## src/rtl/lcd_pkg.sv

```systemverilog
// Shared types, constants and helpers for the HD44780 write-only timing controller.
package lcd_pkg;

    localparam int unsigned CNT_W          = 17;
    localparam int unsigned ENTRY_W        = 9;

    localparam int unsigned DEF_FIFO_DEPTH = 16;
    localparam int unsigned DEF_T_AS       = 4;
    localparam int unsigned DEF_T_PW       = 12;
    localparam int unsigned DEF_T_H        = 2;
    localparam int unsigned DEF_T_CMD      = 2000;
    localparam int unsigned DEF_T_CLR      = 82000;

    localparam logic [7:0] CMD_CLEAR = 8'h01;
    localparam logic [7:0] CMD_HOME  = 8'h02;
    // Return Home ignores bit 0, so 0x02 and 0x03 share this prefix.
    localparam logic [6:0] HOME_MASK = CMD_HOME[7:1];

    typedef enum logic [2:0] {
        ST_IDLE,
        ST_SETUP,
        ST_PULSE,
        ST_HOLD,
        ST_WAIT
    } lcd_state_e;

    typedef struct packed {
        logic       rs;
        logic [7:0] data;
    } lcd_entry_t;

    // Swap ASCII letter case on RAM data writes; everything else passes through.
    function automatic logic [7:0] case_swap(input logic en, input logic rs, input logic [7:0] data);
        logic alpha;
        alpha = ((data >= 8'h41) && (data <= 8'h5A)) || ((data >= 8'h61) && (data <= 8'h7A));
        return (en && rs && alpha) ? {data[7:6], ~data[5], data[4:0]} : data;
    endfunction

    // Clear Display and Return Home need the long execution wait.
    function automatic logic is_slow_cmd(input lcd_entry_t e);
        return !e.rs && ((e.data == CMD_CLEAR) || (e.data[7:1] == HOME_MASK));
    endfunction

endpackage

```

## src/rtl/lcd_cmd_fifo.sv

```systemverilog
// Synchronous show-ahead FIFO of {rs, data} entries with sticky overflow flag.
module lcd_cmd_fifo
    import lcd_pkg::*;
#(
    parameter int unsigned DEPTH = DEF_FIFO_DEPTH
) (
    input  logic               clk_i,
    input  logic               rst_ni,
    input  logic               push_i,
    input  logic               pop_i,
    input  logic [ENTRY_W-1:0] wdata_i,
    output logic [ENTRY_W-1:0] head_c_o,
    output logic               full_o,
    output logic               empty_o,
    output logic               overflow_o
);

    localparam int unsigned PTR_W = (DEPTH > 1) ? $clog2(DEPTH) : 1;
    localparam int unsigned CNT_F = PTR_W + 1;

    logic [ENTRY_W-1:0] mem_q [DEPTH];
    logic [PTR_W-1:0]   wr_ptr_q, rd_ptr_q;
    logic [CNT_F-1:0]   count_q, count_d;
    logic               full_q, empty_q, ovf_q;
    logic               do_push, do_pop;

    // A pop frees a slot in the same cycle, so a push at full is still accepted.
    assign do_pop  = pop_i && !empty_q;
    assign do_push = push_i && (!full_q || do_pop);

    always_comb begin
        count_d = count_q;
        if (do_push && !do_pop) begin
            count_d = count_q + CNT_F'(1);
        end else if (!do_push && do_pop) begin
            count_d = count_q - CNT_F'(1);
        end
    end

    always_ff @(posedge clk_i or negedge rst_ni) begin
        if (!rst_ni) begin
            wr_ptr_q <= '0;
            rd_ptr_q <= '0;
            count_q  <= '0;
            full_q   <= 1'b0;
            empty_q  <= 1'b1;
            ovf_q    <= 1'b0;
        end else begin
            if (do_push) wr_ptr_q <= wr_ptr_q + PTR_W'(1);
            if (do_pop)  rd_ptr_q <= rd_ptr_q + PTR_W'(1);
            count_q <= count_d;
            full_q  <= (count_d == CNT_F'(DEPTH));
            empty_q <= (count_d == '0);
            ovf_q   <= ovf_q | (push_i && full_q && !do_pop);
        end
    end

    always_ff @(posedge clk_i) begin
        if (do_push) mem_q[wr_ptr_q] <= wdata_i;
    end

    assign head_c_o   = mem_q[rd_ptr_q];
    assign full_o     = full_q;
    assign empty_o    = empty_q;
    assign overflow_o = ovf_q;

endmodule

```

## src/rtl/lcd_timing_ctrl.sv

```systemverilog
// Queues CPU writes to a 16x2 HD44780 panel and replays them with setup, enable,
// hold and execution-wait timing so software never polls busy.
module lcd_timing_ctrl
    import lcd_pkg::*;
#(
    parameter int unsigned FIFO_DEPTH = DEF_FIFO_DEPTH,
    parameter int unsigned T_AS       = DEF_T_AS,
    parameter int unsigned T_PW       = DEF_T_PW,
    parameter int unsigned T_H        = DEF_T_H,
    parameter int unsigned T_CMD      = DEF_T_CMD,
    parameter int unsigned T_CLR      = DEF_T_CLR,
    parameter bit          CASE_SWAP  = 1'b1
) (
    input  logic       CLK,
    input  logic       nRESET,
    input  logic       wr_stb,
    input  logic       wr_rs,
    input  logic [7:0] wr_data,
    output logic       fifo_full,
    output logic       overflow,
    output logic       busy,
    output logic       LCD_RS,
    output logic       LCD_RW,
    output logic       LCD_E,
    output logic [7:0] LCD_DATA
);

    localparam logic [CNT_W-1:0] LD_AS  = CNT_W'(T_AS - 1);
    localparam logic [CNT_W-1:0] LD_PW  = CNT_W'(T_PW - 1);
    localparam logic [CNT_W-1:0] LD_H   = CNT_W'(T_H - 1);
    localparam logic [CNT_W-1:0] LD_CMD = CNT_W'(T_CMD - 1);
    localparam logic [CNT_W-1:0] LD_CLR = CNT_W'(T_CLR - 1);

    lcd_state_e       state_q;
    logic [CNT_W-1:0] cnt_q;
    logic             cnt_zero;
    logic             rs_q, e_q, slow_q;
    logic [7:0]       data_q;
    logic             in_vld_q;
    lcd_entry_t       in_q;
    lcd_entry_t       head;
    logic             fifo_empty;
    logic             pop_c;

    // Decoder strobe is registered once before entering the queue.
    always_ff @(posedge CLK or negedge nRESET) begin
        if (!nRESET) begin
            in_vld_q <= 1'b0;
            in_q     <= '0;
        end else begin
            in_vld_q <= wr_stb;
            if (wr_stb) in_q <= '{rs: wr_rs, data: wr_data};
        end
    end

    lcd_cmd_fifo #(
        .DEPTH (FIFO_DEPTH)
    ) u_fifo (
        .clk_i      (CLK),
        .rst_ni     (nRESET),
        .push_i     (in_vld_q),
        .pop_i      (pop_c),
        .wdata_i    (in_q),
        .head_c_o   (head),
        .full_o     (fifo_full),
        .empty_o    (fifo_empty),
        .overflow_o (overflow)
    );

    assign pop_c    = (state_q == ST_IDLE) && !fifo_empty;
    assign cnt_zero = (cnt_q == '0);

    // Per-entry sequencer: setup, enable pulse, hold, then execution wait.
    always_ff @(posedge CLK or negedge nRESET) begin
        if (!nRESET) begin
            state_q <= ST_IDLE;
            cnt_q   <= '0;
            rs_q    <= 1'b0;
            data_q  <= '0;
            e_q     <= 1'b0;
            slow_q  <= 1'b0;
        end else begin
            case (state_q)
                ST_IDLE: begin
                    if (pop_c) begin
                        rs_q    <= head.rs;
                        data_q  <= case_swap(CASE_SWAP, head.rs, head.data);
                        slow_q  <= is_slow_cmd(head);
                        cnt_q   <= LD_AS;
                        state_q <= ST_SETUP;
                    end
                end
                ST_SETUP: begin
                    if (cnt_zero) begin
                        cnt_q   <= LD_PW;
                        e_q     <= 1'b1;
                        state_q <= ST_PULSE;
                    end else begin
                        cnt_q <= cnt_q - CNT_W'(1);
                    end
                end
                ST_PULSE: begin
                    if (cnt_zero) begin
                        cnt_q   <= LD_H;
                        e_q     <= 1'b0;
                        state_q <= ST_HOLD;
                    end else begin
                        cnt_q <= cnt_q - CNT_W'(1);
                    end
                end
                ST_HOLD: begin
                    if (cnt_zero) begin
                        cnt_q   <= slow_q ? LD_CLR : LD_CMD;
                        state_q <= ST_WAIT;
                    end else begin
                        cnt_q <= cnt_q - CNT_W'(1);
                    end
                end
                ST_WAIT: begin
                    if (cnt_zero) begin
                        state_q <= ST_IDLE;
                    end else begin
                        cnt_q <= cnt_q - CNT_W'(1);
                    end
                end
                default: state_q <= ST_IDLE;
            endcase
        end
    end

    assign busy     = (state_q != ST_IDLE) || !fifo_empty;
    assign LCD_RS   = rs_q;
    assign LCD_RW   = 1'b0;
    assign LCD_E    = e_q;
    assign LCD_DATA = data_q;

endmodule

```

## config.mk

```make
export PLATFORM = asap7
export DESIGN_NAME = lcd_timing_ctrl
export DESIGN_NICKNAME = d
export VERILOG_FILES = /design/src/rtl/lcd_pkg.sv /design/src/rtl/lcd_cmd_fifo.sv /design/src/rtl/lcd_timing_ctrl.sv
export SDC_FILE = /design/constraint.sdc
export NUM_CORES = 1
export LEC_CHECK = 0
export BUFFER_PORTS_ARGS = -buffer_cell BUFx2_ASAP7_75t_R
export CORE_MARGIN = 2
export CORE_UTILIZATION = 35
export CORNER = BC
export DETAILED_ROUTE_END_ITERATION = 6
export GPL_TIMING_DRIVEN = 0
export PLACE_DENSITY_LB_ADDON = 0.15
export SLEW_MARGIN = 10
export SYNTH_ARGS = -nofsm -noshare
export SYNTH_HDL_FRONTEND = slang
export SYNTH_HIERARCHICAL = 1
export SYNTH_MINIMUM_KEEP_SIZE = 0
export SYNTH_SLANG_ARGS = --single-unit
```

## constraint.sdc

```tcl
# times in ps, capacitances in fF
create_clock -name CLK -period 309 [get_ports CLK]
set_input_delay 61.8 -clock CLK [delete_from_list [all_inputs] [get_ports CLK]]
set_output_delay 61.8 -clock CLK [all_outputs]
set_load 2 [all_outputs]
```

Word level (Yosys, flattened, before mapping). Memories as Yosys holds them, arrays and structs flattened. Cells that the tools add are included.

Register bits: 57. Bits in writable memories: 144. Bits of input ports: 12. Output and inout port bits: 14. Logic and storage cells: 91. Memories: 1.

Memory list: u_fifo.mem_q (words 16, width 9, read ports 1, clocked after memory_dff 0, write ports 1, line lcd_cmd_fifo.sv:21) `logic [ENTRY_W-1:0] mem_q [DEPTH];`.

$add $sub $neg: 5. Order comparisons: 4. Eq/ne operators: 13. Muxes and demuxes: 21. Bitwise operators: 2. Reductions and logical operators: 30.

Operators by type and width (count): 17-bit two-way mux (6); 17-bit case mux with 5 select lines (1); 17-bit zero test (1); 17-bit by 1-bit subtractor with 17-bit output (second input constant) (1); 8-bit by 7-bit greater-or-equal comparator with 1-bit output (second input constant) (2); 8-bit by 7-bit less-or-equal comparator with 1-bit output (second input constant) (2); 3-bit two-way mux (5); 3-bit case mux with 5 select lines (1); 1-bit logical AND (11); 5-bit two-way mux (2); 2-bit inequality test (second input constant) (5); 4-bit by 1-bit adder with 4-bit output (second input constant) (2); 8-bit by 1-bit equality test with 1-bit output (second input constant) (1); 7-bit by 1-bit equality test with 1-bit output (second input constant) (1); 3-bit by 2-bit equality test with 1-bit output (second input constant) (2); 6-bit two-way mux (1); 3-bit AND reduction (2); 5-bit by 1-bit adder with 5-bit output (second input constant) (1); 5-bit equality test (second input constant) (1); 1-bit zero test (5); 5-bit zero test (1); 5-bit AND reduction (1); 5-bit nonzero test (1); 5-bit by 1-bit subtractor with 5-bit output (second input constant) (1); other kinds (12) (18).

Depth between registers and ports, before layout. Gate-level depths: netlist of the first run.

Depth after elaboration: 10. Mapped depth: 12.

Cells and area by module. The synthesis of the first run kept the hierarchy.

Modules (own cells, without submodules): lcd_cmd_fifo (times used 1, cells an instance 858, area each 111.697 um^2, seq. area each 48.056 um^2); lcd_timing_ctrl (times used 1, cells an instance 249, area each 34.540 um^2, seq. area each 15.542 um^2).

Least setup slack after synthesis of the first run. No wires, ideal clock.

Kind: register to register. From: reg u_fifo.rd_ptr_q[1]. To: reg data_q[5], in the netlist LCD_DATA[5]. Setup time: 14.7 ps. Arrival: 275.0 ps. Setup slack: 19.4 ps. Cell stages (with the launch flop): 11. Period minus slack after synthesis: 289.6 ps. Cell sequence: DFFASRHQNx1 -> INVx1 -> BUFx2 -> OA211x2 -> OA33x2 -> OA211x2 -> AO21x1 -> NAND3x1 -> AND5x1 -> XOR2x2 -> OA21x2.

RTL lines: start: declaration (line lcd_cmd_fifo.sv:22) `logic [PTR_W-1:0] wr_ptr_q, rd_ptr_q;`; start signal: assignment (line lcd_cmd_fifo.sv:50) `if (do_pop) rd_ptr_q <= rd_ptr_q + PTR_W'(1);`; end signal: assignment (line lcd_timing_ctrl.sv:87) `data_q <= case_swap(CASE_SWAP, head.rs, head.data);`; end: declaration (line lcd_timing_ctrl.sv:38) `logic [7:0] data_q;`.

==> metrics.yaml, run 1 <==
status:
  status: "complete, no violations"
cts:
  tritoncts.num_buffers: 26
  cts_htree_levels: 1
  clock_latency_at_the_later_pin_of_the_worst_skew_pair_ps: 76
  worst_setup_hold_path_clk_slew_ps: 12
  max_clock_buf_depth: 3
  cts_tree: "built"
  cts_sinks: 201
  cts-root-buf: "BUFx4"
power:
  total_switching_power_mw: 1.28
  gate_power_share_pct: 32.8
  report.power.total_mw: 4.33
  power.density_cell_area_mw_per_mm2: 26000
  p_seq_share_pct: 43.0
  internal_power_mw: 3.05
  power.clock.fraction_pct: 24.2
  ir_worst_vdd_mv: 5.83
  static_leak_nw: 109
  switching_share_pct: 29.5
critical_path:
  worstPathCellList: "BUFx3 > BUFx12f > BUFx12f > NAND2x1 > OA211x2 > AO21x1 > OA21x2 > AO21x2 > AO21x1 > NAND3x1 > AND5x1 > XOR2x2 > OA21x2"
  crit_path_max_incr_delay_ps: 46
  critPathRequiredTime_ps: 369
  critPathLaunchType: "register"
  critical_path.reg2reg.startpoint: "u_fifo/rd_ptr_q[0]"
  crit_type: "reg -> reg"
  timing.critical_path.fanout_max: 5
  timing.critical_path.slowest_stage_cell: "DFFASRHQNx1"
  cp-end-kind: "register"
  worst_setup_path_startpoint: "u_fifo/rd_ptr_q[0]"
  arrival_ps: 367
floorplan:
  initial_core_utilization_pct: 35.5
  die_area_sq_um: 597
  io_pins: 26
  placeableCoreArea_sq_um: 412
  fp-row-count: 75
  die_x_microns: 24.4
  chipHeight_microns: 24.4
yosys:
  synth.top_cell.area_share_pct: 28.7
  syn-cell-area_sq_um: 146
  synthCells: 1107
  asyncSetResetFlopFracSynth_pct: 28.4
  synth_cell_type_count: 46
  syn_area_per_cell_sq_um: 0.132
  yosys.area.top_type: "DFFHQNx1"
  yosys-top-cells-count: "NAND2x1, DFFHQNx1, AO21x1"
  synth_seq_area_share_pct: 43.5
  yosysMostFrequentCell: "NAND2x1"
  yosysWarningCount: 33
  ffs_latches_synth: 201
  ys_dominant_reg_cell: "DFFHQNx1"
  netlist_top_cells_area: "DFFHQNx1, DFFASRHQNx1, NAND2x1, AO21x1, OA21x2"
detailed_routing:
  final_antenna_violating_net_count: 0
  detail_route.wirelength_microns: 3620
  via_density_per_instance: 7.33
  num_vias: 10360
  detail_route.iter0.violations: 212
  detail_route.first_pass.iterations: 4
  detail_route.wl_per_cell_microns: 2.56
  drcViolationCount: 0
timing:
  finalCriticalPeriod_ps: 307
  slew_viol_final: 0
  worst_slew_margin_pct: 38.6
  fin_hold_ws_ps: 6.27
  finalSetupViolCount: 0
  timing_hold_violations_final: 0
  period_share_pct: 99.3
  rsz_0062_raised_after_global_routing: "yes"
  tightestPinTransition_ps: 196
  timing.fmax_ghz: 3.26
  timing.clock.skew_ps: 7.07
finish:
  antenna_cell_count: 0
  areaGrowthSynthToFinish_pct: 14.0
  fillCellCount: 2099
  nNetsFinal: 1256
  multi_input_area_sq_um: 69.8
  fin_area_sq_um: 167
  drive_above_1_share_pct: 33.5
  area.sequential_sq_um: 63.6
grt:
  maximum_number_of_pins_on_one_net_before_global_route_repair: 58
  grt.total_usage_pct: 7.17
  global_route_wire_length_before_repair_microns: 5360
  grt_pass1_vias: 9005
  grt_residual_overflow: 0
min_path:
  hold_path_class: "in -> reg"
  hold_startpoint: "wr_rs"
place:
  place_congestion: 0.578
  place.port_buffers: 24
  post-dp-hpwl_microns: 2550
  placedInstanceArea_sq_um: 155
run:
  cap_violations: 0
-- sequential cells by signal (all words and copies together), names as in the netlist --
signal / flops
LCD_E: 1
state_q: 3
u_fifo/wr_ptr_q: 4
slow_q: 1
u_fifo/empty_o: 1
LCD_RS: 1
u_fifo/rd_ptr_q: 4
u_fifo/count_q: 5
u_fifo/overflow_o: 1
in_q: 9
cnt_q: 17
LCD_DATA: 8
u_fifo/mem_q: 144
in_vld_q: 1
u_fifo/full_o: 1
-- critical path: cells and delay by family, from the launching register on --
family	cells	cell delay [ps]
buf+inv	3	49
flops	1	46
simple gates	3	44
compound gates	6	122
xor+xnor	1	25
-- final timing paths --
path	endpoint	slack (ps)	depth (start not counted)
worst max-delay path	LCD_DATA[5]	2	13
worst min register to register	u_fifo/overflow_o	38	1
max in group asynchronous	u_fifo/empty_o	207	1
min in group asynchronous	state_q[0]	23	1
worst min-delay path	in_q[8]	6	4
worst max register to register	LCD_DATA[5]	2	13
-- through the flow --
stage	setup WS (ps)	utilization, %	setup TNS (ps)	cells
final	2.17	40.4	0	1414
after global routing	-2.83	40.4	-2.83	1414
after CTS	0.240	40.3	0	1407
after detailed placement	-15.6	37.5	-15.6	1336
after global placement	-14.1	37.5	-14.1	1336
after floorplan	19.4	-	0	1162
-- power groups by stage --
stage | logic, mW | clock network, mW | registers, mW
after floorplan | 1.25 | 0 | 1.86
after global placement | 1.39 | 0 | 1.89
after detailed placement | 1.39 | 0 | 1.89
after CTS | 1.41 | 1.06 | 1.86
after global routing | 1.49 | 1.09 | 1.88
final | 1.42 | 1.05 | 1.86
-- cell usage in the layout (no fill, tap or decap), types with 12 or more instances in the layout --
cell         netlist  layout
DFFHQNx1         144     144
XNOR2x2           12      12
NAND2x1          152     151
INVx1            123     122
DFFASRHQNx1       57      57
BUFx6f            11      15
BUFx8              0      25
BUFx2             35      65
AO21x1           139     137
AND3x1            59      59
TIEHIx1            2      57
NOR2x1            46      45
AND2x2            31      31
BUFx3             16      33
OA21x2           111     111
OA211x2           61      61
-- cells by family after synthesis --
| group | share of synthesized area (%) |
|---|---|
| XOR/XNOR | 1.55 |
| flip-flops | 43.5 |
| other | 0.0897 |
| AO/OA/AOI/OAI | 24.3 |
| AND/OR/NAND/NOR | 21.8 |
| buffers and inverters | 8.78 |
-- what timing repair did --
item | CTS | global route
gates resized for setup | 33 | 3
pin swaps | 2 | 7
gates cloned | 2 | 0
hold endpoints to repair | 9 | 0
endpoints found under the setup margin | 1 | 4
hold buffers | 10 | 0
setup buffers | 12 | 7
-- layer usage --
metal	GRT usage, %	routed length [microns]
M7	0	0
M2	19.5	1670
M4	1.87	339
M5	1.08	52
M6	0	0
M3	12.7	1560
-- final cells by class --
| class | instances | area share [%] |
|---|---|---|
| inverters | 125 | 3.31 |
| tie cells | 58 | 1.52 |
| multi-input cells | 708 | 41.9 |
| clock buffers | 46 | 4.69 |
| repair buffers | 55 | 2.75 |
| clock inverters | 2 | 0.114 |
| plain buffers | 69 | 4.98 |
| well taps | 150 | 2.62 |
| flip-flops and latches | 201 | 38.1 |
Note: power is estimated with default switching activity, not from simulation.
==> run 2: changes to the inputs <==
- CELL_PAD_IN_SITES_DETAIL_PLACEMENT: unset -> 1
- CELL_PAD_IN_SITES_GLOBAL_PLACEMENT: unset -> 1
==> run 2 against run 1 <==
Effect of this change:
- sequential cell count unchanged
- sequential power about the same
- clock skew down 0.75 ps
- wire length up 4.2%
- critical path depth down 2
- global-route usage up 0.34 points
- register-to-register slack better by 4 ps
- die area unchanged
- sequential share of layout area up 0.59 points
- first-iteration DRC count up 8.0%
- via count down 0.69%
- final area down 1.5%
==> metrics.yaml, run 2 (synthesis gave the netlist of run 1 again) <==
finish:
  areaGrowthSynthToFinish_pct: 12.3
  drive_above_1_share_pct: 32.9
  fillCellCount: 2468
  top_register: "u_fifo/mem_q"
  registers_with_the_highest_flip_flop_counts: "u_fifo/mem_q x144, cnt_q x17, in_q x9"
  most_common_cell_after_layout_fill_and_taps_aside: "NAND2x1"
  multi_input_area_sq_um: 69.8
  mostFrequentLayoutCells: "NAND2x1, DFFHQNx1, AO21x1, INVx1, OA21x2"
  antenna_cell_count: 0
  largest_register_ffs: 144
  area.sequential_sq_um: 63.6
  nNetsFinal: 1247
  fin_area_sq_um: 164
critical_path:
  cp-end-kind: "register"
  arrival_ps: 361
  worstRegToRegCells: 11
  worstReg2RegEnd: "LCD_DATA[5]"
  critical_path.reg2reg.startpoint: "u_fifo/rd_ptr_q[0]"
  critPathRequiredTime_ps: 367
  regToRegSetupSlack_ps: 6
  critPathLaunchType: "register"
  timing.critical_path.fanout_max: 10
  crit_type: "reg -> reg"
floorplan:
  io_pins: 26
  die_x_microns: 24.4
  fp-row-count: 75
  chipHeight_microns: 24.4
  initial_core_utilization_pct: 35.5
  placeableCoreArea_sq_um: 412
  die_area_sq_um: 597
power:
  total_switching_power_mw: 1.27
  ir_worst_vdd_mv: 4.98
  switching_share_pct: 30.5
  p_seq_share_pct: 44.7
  power.density_cell_area_mw_per_mm2: 25400
  power.clock.fraction_pct: 21.1
  internal_power_mw: 2.89
  gate_power_share_pct: 34.2
  static_leak_nw: 107
  report.power.total_mw: 4.16
timing:
  worst_slew_margin_pct: 37.6
  tightestPinTransition_ps: 200
  timing.clock.skew_ps: 6.32
  final_critical_path_setup_slack_ps: 6.38
  finalCriticalPeriod_ps: 303
  slew_viol_final: 0
  period_share_pct: 97.9
  timing_hold_violations_final: 0
  fin_hold_ws_ps: 8.73
  finalSetupViolCount: 0
  timing.fmax_ghz: 3.30
  rsz_0062_raised_after_global_routing: "no"
min_path:
  holdPathEnd: "in_q[8]"
  hold_path_class: "in -> reg"
  hold_path_depth: 4
  hold_startpoint: "wr_rs"
detailed_routing:
  detail_route.wl_per_cell_microns: 2.69
  detail_route.first_pass.iterations: 4
  via_density_per_instance: 7.33
  wl_m4_microns: 262
  drcViolationCount: 0
  dr_wl_m3_microns: 1700
  num_vias: 10289
  detail_route.wirelength_microns: 3780
  detail_route.iter0.violations: 229
  final_antenna_violating_net_count: 0
  routed_length_on_m2_microns: 1760
  maxUsedRoutingLayer: "M5"
run:
  cap_violations: 0
cts:
  cts_htree_levels: 1
  clock_latency_at_the_later_pin_of_the_worst_skew_pair_ps: 75
  tritoncts.num_buffers: 26
  cts_tree: "built"
  worst_setup_hold_path_clk_slew_ps: 12
  cts_sinks: 201
  max_clock_buf_depth: 3
  cts-root-buf: "BUFx4"
grt:
  maximum_number_of_pins_on_one_net_before_global_route_repair: 58
  grt_pass1_vias: 9196
  grt.total_usage_pct: 7.51
  grt_residual_overflow: 0
  global_route_wire_length_before_repair_microns: 5570
place:
  placedInstanceArea_sq_um: 155
  place_congestion: 0.581
  place_ws_ps: -17.3
  place.port_buffers: 24
  post-dp-hpwl_microns: 2680
status:
  status: "complete, no violations"
-- run 2: final cells by class --
class,count,share of cell area [%]
Multi-Input combinational cell,708,42.5
Sequential cell,201,38.7
Buffer,70,5.02
Clock buffer,44,3.88
Inverter,125,3.36
Tap cell,150,2.66
Timing Repair Buffer,45,2.17
Tie cell,58,1.55
Clock inverter,3,0.0977
-- run 2: routing by layer --
layer	up-vias	GRT usage (%)
M7	-	0
M6	0	0
M5	0	1.15
M4	53	1.44
M3	423	14.1
M2	5888	19.9
M1	3925	-
-- run 2: worst max path at each step --
stage                                  start     endpoint  slack [ps]  cells after the start
after detailed placement  u_fifo/rd_ptr_q[1]  LCD_DATA[5]         -17                     10
after global routing      u_fifo/rd_ptr_q[0]  LCD_DATA[5]        0.02                     11
final                     u_fifo/rd_ptr_q[0]  LCD_DATA[5]           6                     11
after CTS                 u_fifo/rd_ptr_q[0]  LCD_DATA[5]         0.5                     11
after floorplan           u_fifo/rd_ptr_q[1]  LCD_DATA[5]          19                     10
after global placement    u_fifo/rd_ptr_q[1]  LCD_DATA[5]         -16                     10
-- run 2: per-stage QoR --
stage | utilization (%) | setup TNS [ps] | cells
2_1_floorplan | - | 0 | 1162
3_3_place_gp | 37.5 | -15.8 | 1336
3_5_place_dp | 37.5 | -17.3 | 1336
4_1_cts | 39.6 | 0 | 1400
5_1_grt | 39.8 | 0 | 1404
6_report | 39.8 | 0 | 1404
-- run 2: worst max-delay path: stages, from the launching register on --
cell and delay (ps):
DFFASRHQNx1 47, BUFx6f 19, BUFx3 23, NAND2x1 7, OA211x2 27, OA33x2 31, OA211x2 31, BUFx3 15
OR5x1 25, AND5x1 20, XOR2x2 23, OA21x2 15
-- run 2: power by group through the flow --
stage,Clock [mW],Sequential (mW),Combinational (mW)
CTS,0.891,1.86,1.42
global placement,0,1.89,1.40
floorplan,0,1.86,1.25
global route,0.927,1.88,1.49
detailed placement,0,1.89,1.40
finish,0.878,1.86,1.43
-- run 2: repair_timing --
item | 4_1_cts | 5_1_grt
gates resized for setup | 25 | 11
hold buffers | 10 | 0
pin swaps | 1 | 8
setup buffers | 6 | 4
endpoints found under the setup margin | 1 | 6
cloned | 1 | 0
hold endpoints to repair | 9 | 0
==> run 3: changes to the inputs <==
- PLACE_DENSITY: unset -> 0.59
- PLACE_DENSITY_LB_ADDON: 0.15 -> unset
==> run 3 against run 2 <==
Effect of this change:
- the flow now finishes with violations (setup timing)
- wire length rose by 1.4%
- sequential power is essentially flat
- sequential share of layout area is 0.19 points lower
==> metrics.yaml, run 3 (synthesis gave the netlist of run 1 again) <==
status:
  status: "finished, violations left"
  failing_checks: "setup timing"
cts:
  cts-root-buf: "BUFx4"
  clock_latency_at_the_later_pin_of_the_worst_skew_pair_ps: 75
  max_clock_buf_depth: 3
  worst_setup_hold_path_clk_slew_ps: 12
  cts_tree: "built"
  cts_htree_levels: 1
  tritoncts.num_buffers: 26
  cts_sinks: 201
power:
  power.clock.fraction_pct: 20.5
  ir_worst_vdd_mv: 6.27
  gate_power_share_pct: 34.4
  total_switching_power_mw: 1.26
  p_seq_share_pct: 45.1
  power.density_cell_area_mw_per_mm2: 25100
  switching_share_pct: 30.5
  internal_power_mw: 2.88
  static_leak_nw: 108
timing:
  period_share_pct: 101
  rsz_0062_raised_after_global_routing: "yes"
  tightestPinTransition_ps: 202
  finalCriticalPeriod_ps: 312
  slew_viol_final: 0
  fin_hold_ws_ps: 7.23
  timing_hold_violations_final: 0
  final_critical_path_setup_slack_ps: -3.28
  timing.fmax_ghz: 3.20
  timing.clock.skew_ps: 6.12
  finalSetupViolCount: 1
  worst_slew_margin_pct: 36.8
min_path:
  hold_path_class: "in -> reg"
  hold_path_depth: 4
critical_path:
  worstRegToRegCells: 11
  cp-end-kind: "register"
  crit_path_max_incr_delay_ps: 50
  arrival_ps: 371
  critPathLaunchType: "register"
  worst-path-stages: 11
  timing.critical_path.slowest_stage_cell: "DFFASRHQNx1"
  timing.critical_path.fanout_max: 7
  critPathRequiredTime_ps: 368
  worstPathCellList: "BUFx6f > BUFx12f > BUFx12f > OA211x2 > OA33x2 > OA211x2 > BUFx3 > OR5x1 > AND5x1 > XOR2x2 > OA21x2"
  critPathBufInv: 4
  crit_type: "reg -> reg"
  cp_top_family: "compound AO/OA/AOI/OAI gates"
grt:
  maximum_number_of_pins_on_one_net_before_global_route_repair: 58
  grt.total_usage_pct: 7.50
  grt_residual_overflow: 0
  grt_pass1_vias: 9236
  global_route_wire_length_before_repair_microns: 5580
finish:
  mostFrequentLayoutCells: "NAND2x1, DFFHQNx1, AO21x1, INVx1, OA21x2"
  largest_register_ffs: 144
  top_register: "u_fifo/mem_q"
  areaGrowthSynthToFinish_pct: 12.8
  most_common_cell_after_layout_fill_and_taps_aside: "NAND2x1"
  fillCellCount: 2498
  fin_util_pct: 40.0
  drive_above_1_share_pct: 33.2
  nNetsFinal: 1255
  registers_with_the_highest_flip_flop_counts: "u_fifo/mem_q x144, cnt_q x17, in_q x9"
  antenna_cell_count: 0
floorplan:
  io_pins: 26
  die_area_sq_um: 597
  die_x_microns: 24.4
  initial_core_utilization_pct: 35.5
  placeableCoreArea_sq_um: 412
  chipHeight_microns: 24.4
  fp-row-count: 75
detailed_routing:
  detail_route.iter0.violations: 227
  wl_m4_microns: 296
  detail_route.first_pass.iterations: 4
  detail_route.wl_per_cell_microns: 2.72
  maxUsedRoutingLayer: "M5"
  detail_route.wirelength_microns: 3830
  dr_wl_m3_microns: 1700
  num_vias: 10300
  drcViolationCount: 0
  final_antenna_violating_net_count: 0
  via_density_per_instance: 7.30
  routed_length_on_m2_microns: 1770
place:
  place_ws_ps: -16.9
  place.port_buffers: 24
  post-dp-hpwl_microns: 2710
  place_congestion: 0.581
run:
  cap_violations: 0
## run 3: changes by cell type in the layout (fill, tap and decap cells not counted), sizes merged
cell / before / now
BUF: 159 / 165
## run 3: path summary, 6_finish.rpt
check / slack, ps / end / from
worst max-delay path: -3 / LCD_DATA[5] / u_fifo/rd_ptr_q[0]
worst min-delay path: 7 / in_q[8] / wr_rs
worst max register to register: -3 / LCD_DATA[5] / u_fifo/rd_ptr_q[0]
worst min register to register: 38 / u_fifo/overflow_o / u_fifo/overflow_o
max in group asynchronous: 203 / u_fifo/empty_o / nRESET
min in group asynchronous: 28 / cnt_q[3] / nRESET
## run 3: through the flow
step                      TNS (ps)  instance area, sq um  std cells  total power, mW
after detailed placement     -16.9                   155       1336             3.29
after floorplan                  0                   149       1162             3.11
after global placement       -15.6                   155       1336             3.29
after CTS                        0                   163       1396             4.15
after global routing         -7.94                   165       1410             4.28
final                        -3.28                   165       1410             4.14
## run 3: layout make-up
class                   count  area [sq um]  area share (%)
clock buffers              42          6.08            3.69
clock inverters             3         0.131          0.0795
tie cells                  58          2.54            1.54
multi-input cells         708          69.9            42.3
well taps                 150          4.37            2.65
plain buffers              70          8.51            5.16
inverters                 125          5.53            3.35
repair buffers             53          4.36            2.64
flip-flops and latches    201          63.6            38.5
## run 3: repair_timing
| item | 4_1_cts | 5_1_grt |
|---|---|---|
| setup buffers | 5 | 12 |
| setup endpoints to repair | 1 | 6 |
| hold buffers | 10 | 0 |
| gates resized for setup | 19 | 27 |
| pin swaps | 4 | 12 |
| gates cloned | 0 | 2 |
| endpoints found under the hold margin | 9 | 0 |
## run 3: power groups by stage
| stage | clock network (mW) | logic (mW) | registers [mW] |
|---|---|---|---|
| 2_1_floorplan | 0 | 1.25 | 1.86 |
| 4_1_cts | 0.863 | 1.42 | 1.87 |
| 3_3_place_gp | 0 | 1.39 | 1.89 |
| 3_5_place_dp | 0 | 1.40 | 1.89 |
| 5_1_grt | 0.899 | 1.49 | 1.89 |
| 6_report | 0.848 | 1.43 | 1.87 |
## run 3: worst min-delay path: cells and delay by family
| family | cells | cell delay (ps) |
|---|---|---|
| and+or+nand+nor | 1 | 6 |
| AOI/OAI and AO/OA | 1 | 11 |
| buffers and inverters | 2 | 16 |
## run 3: per-layer routing
| metal | vias up | track usage, % |
|---|---|---|
| M7 | - | 0 |
| M3 | 388 | 13.9 |
| M6 | 0 | 0 |
| M4 | 52 | 1.78 |
| M1 | 3939 | - |
| M5 | 0 | 1.23 |
| M2 | 5921 | 19.8 |
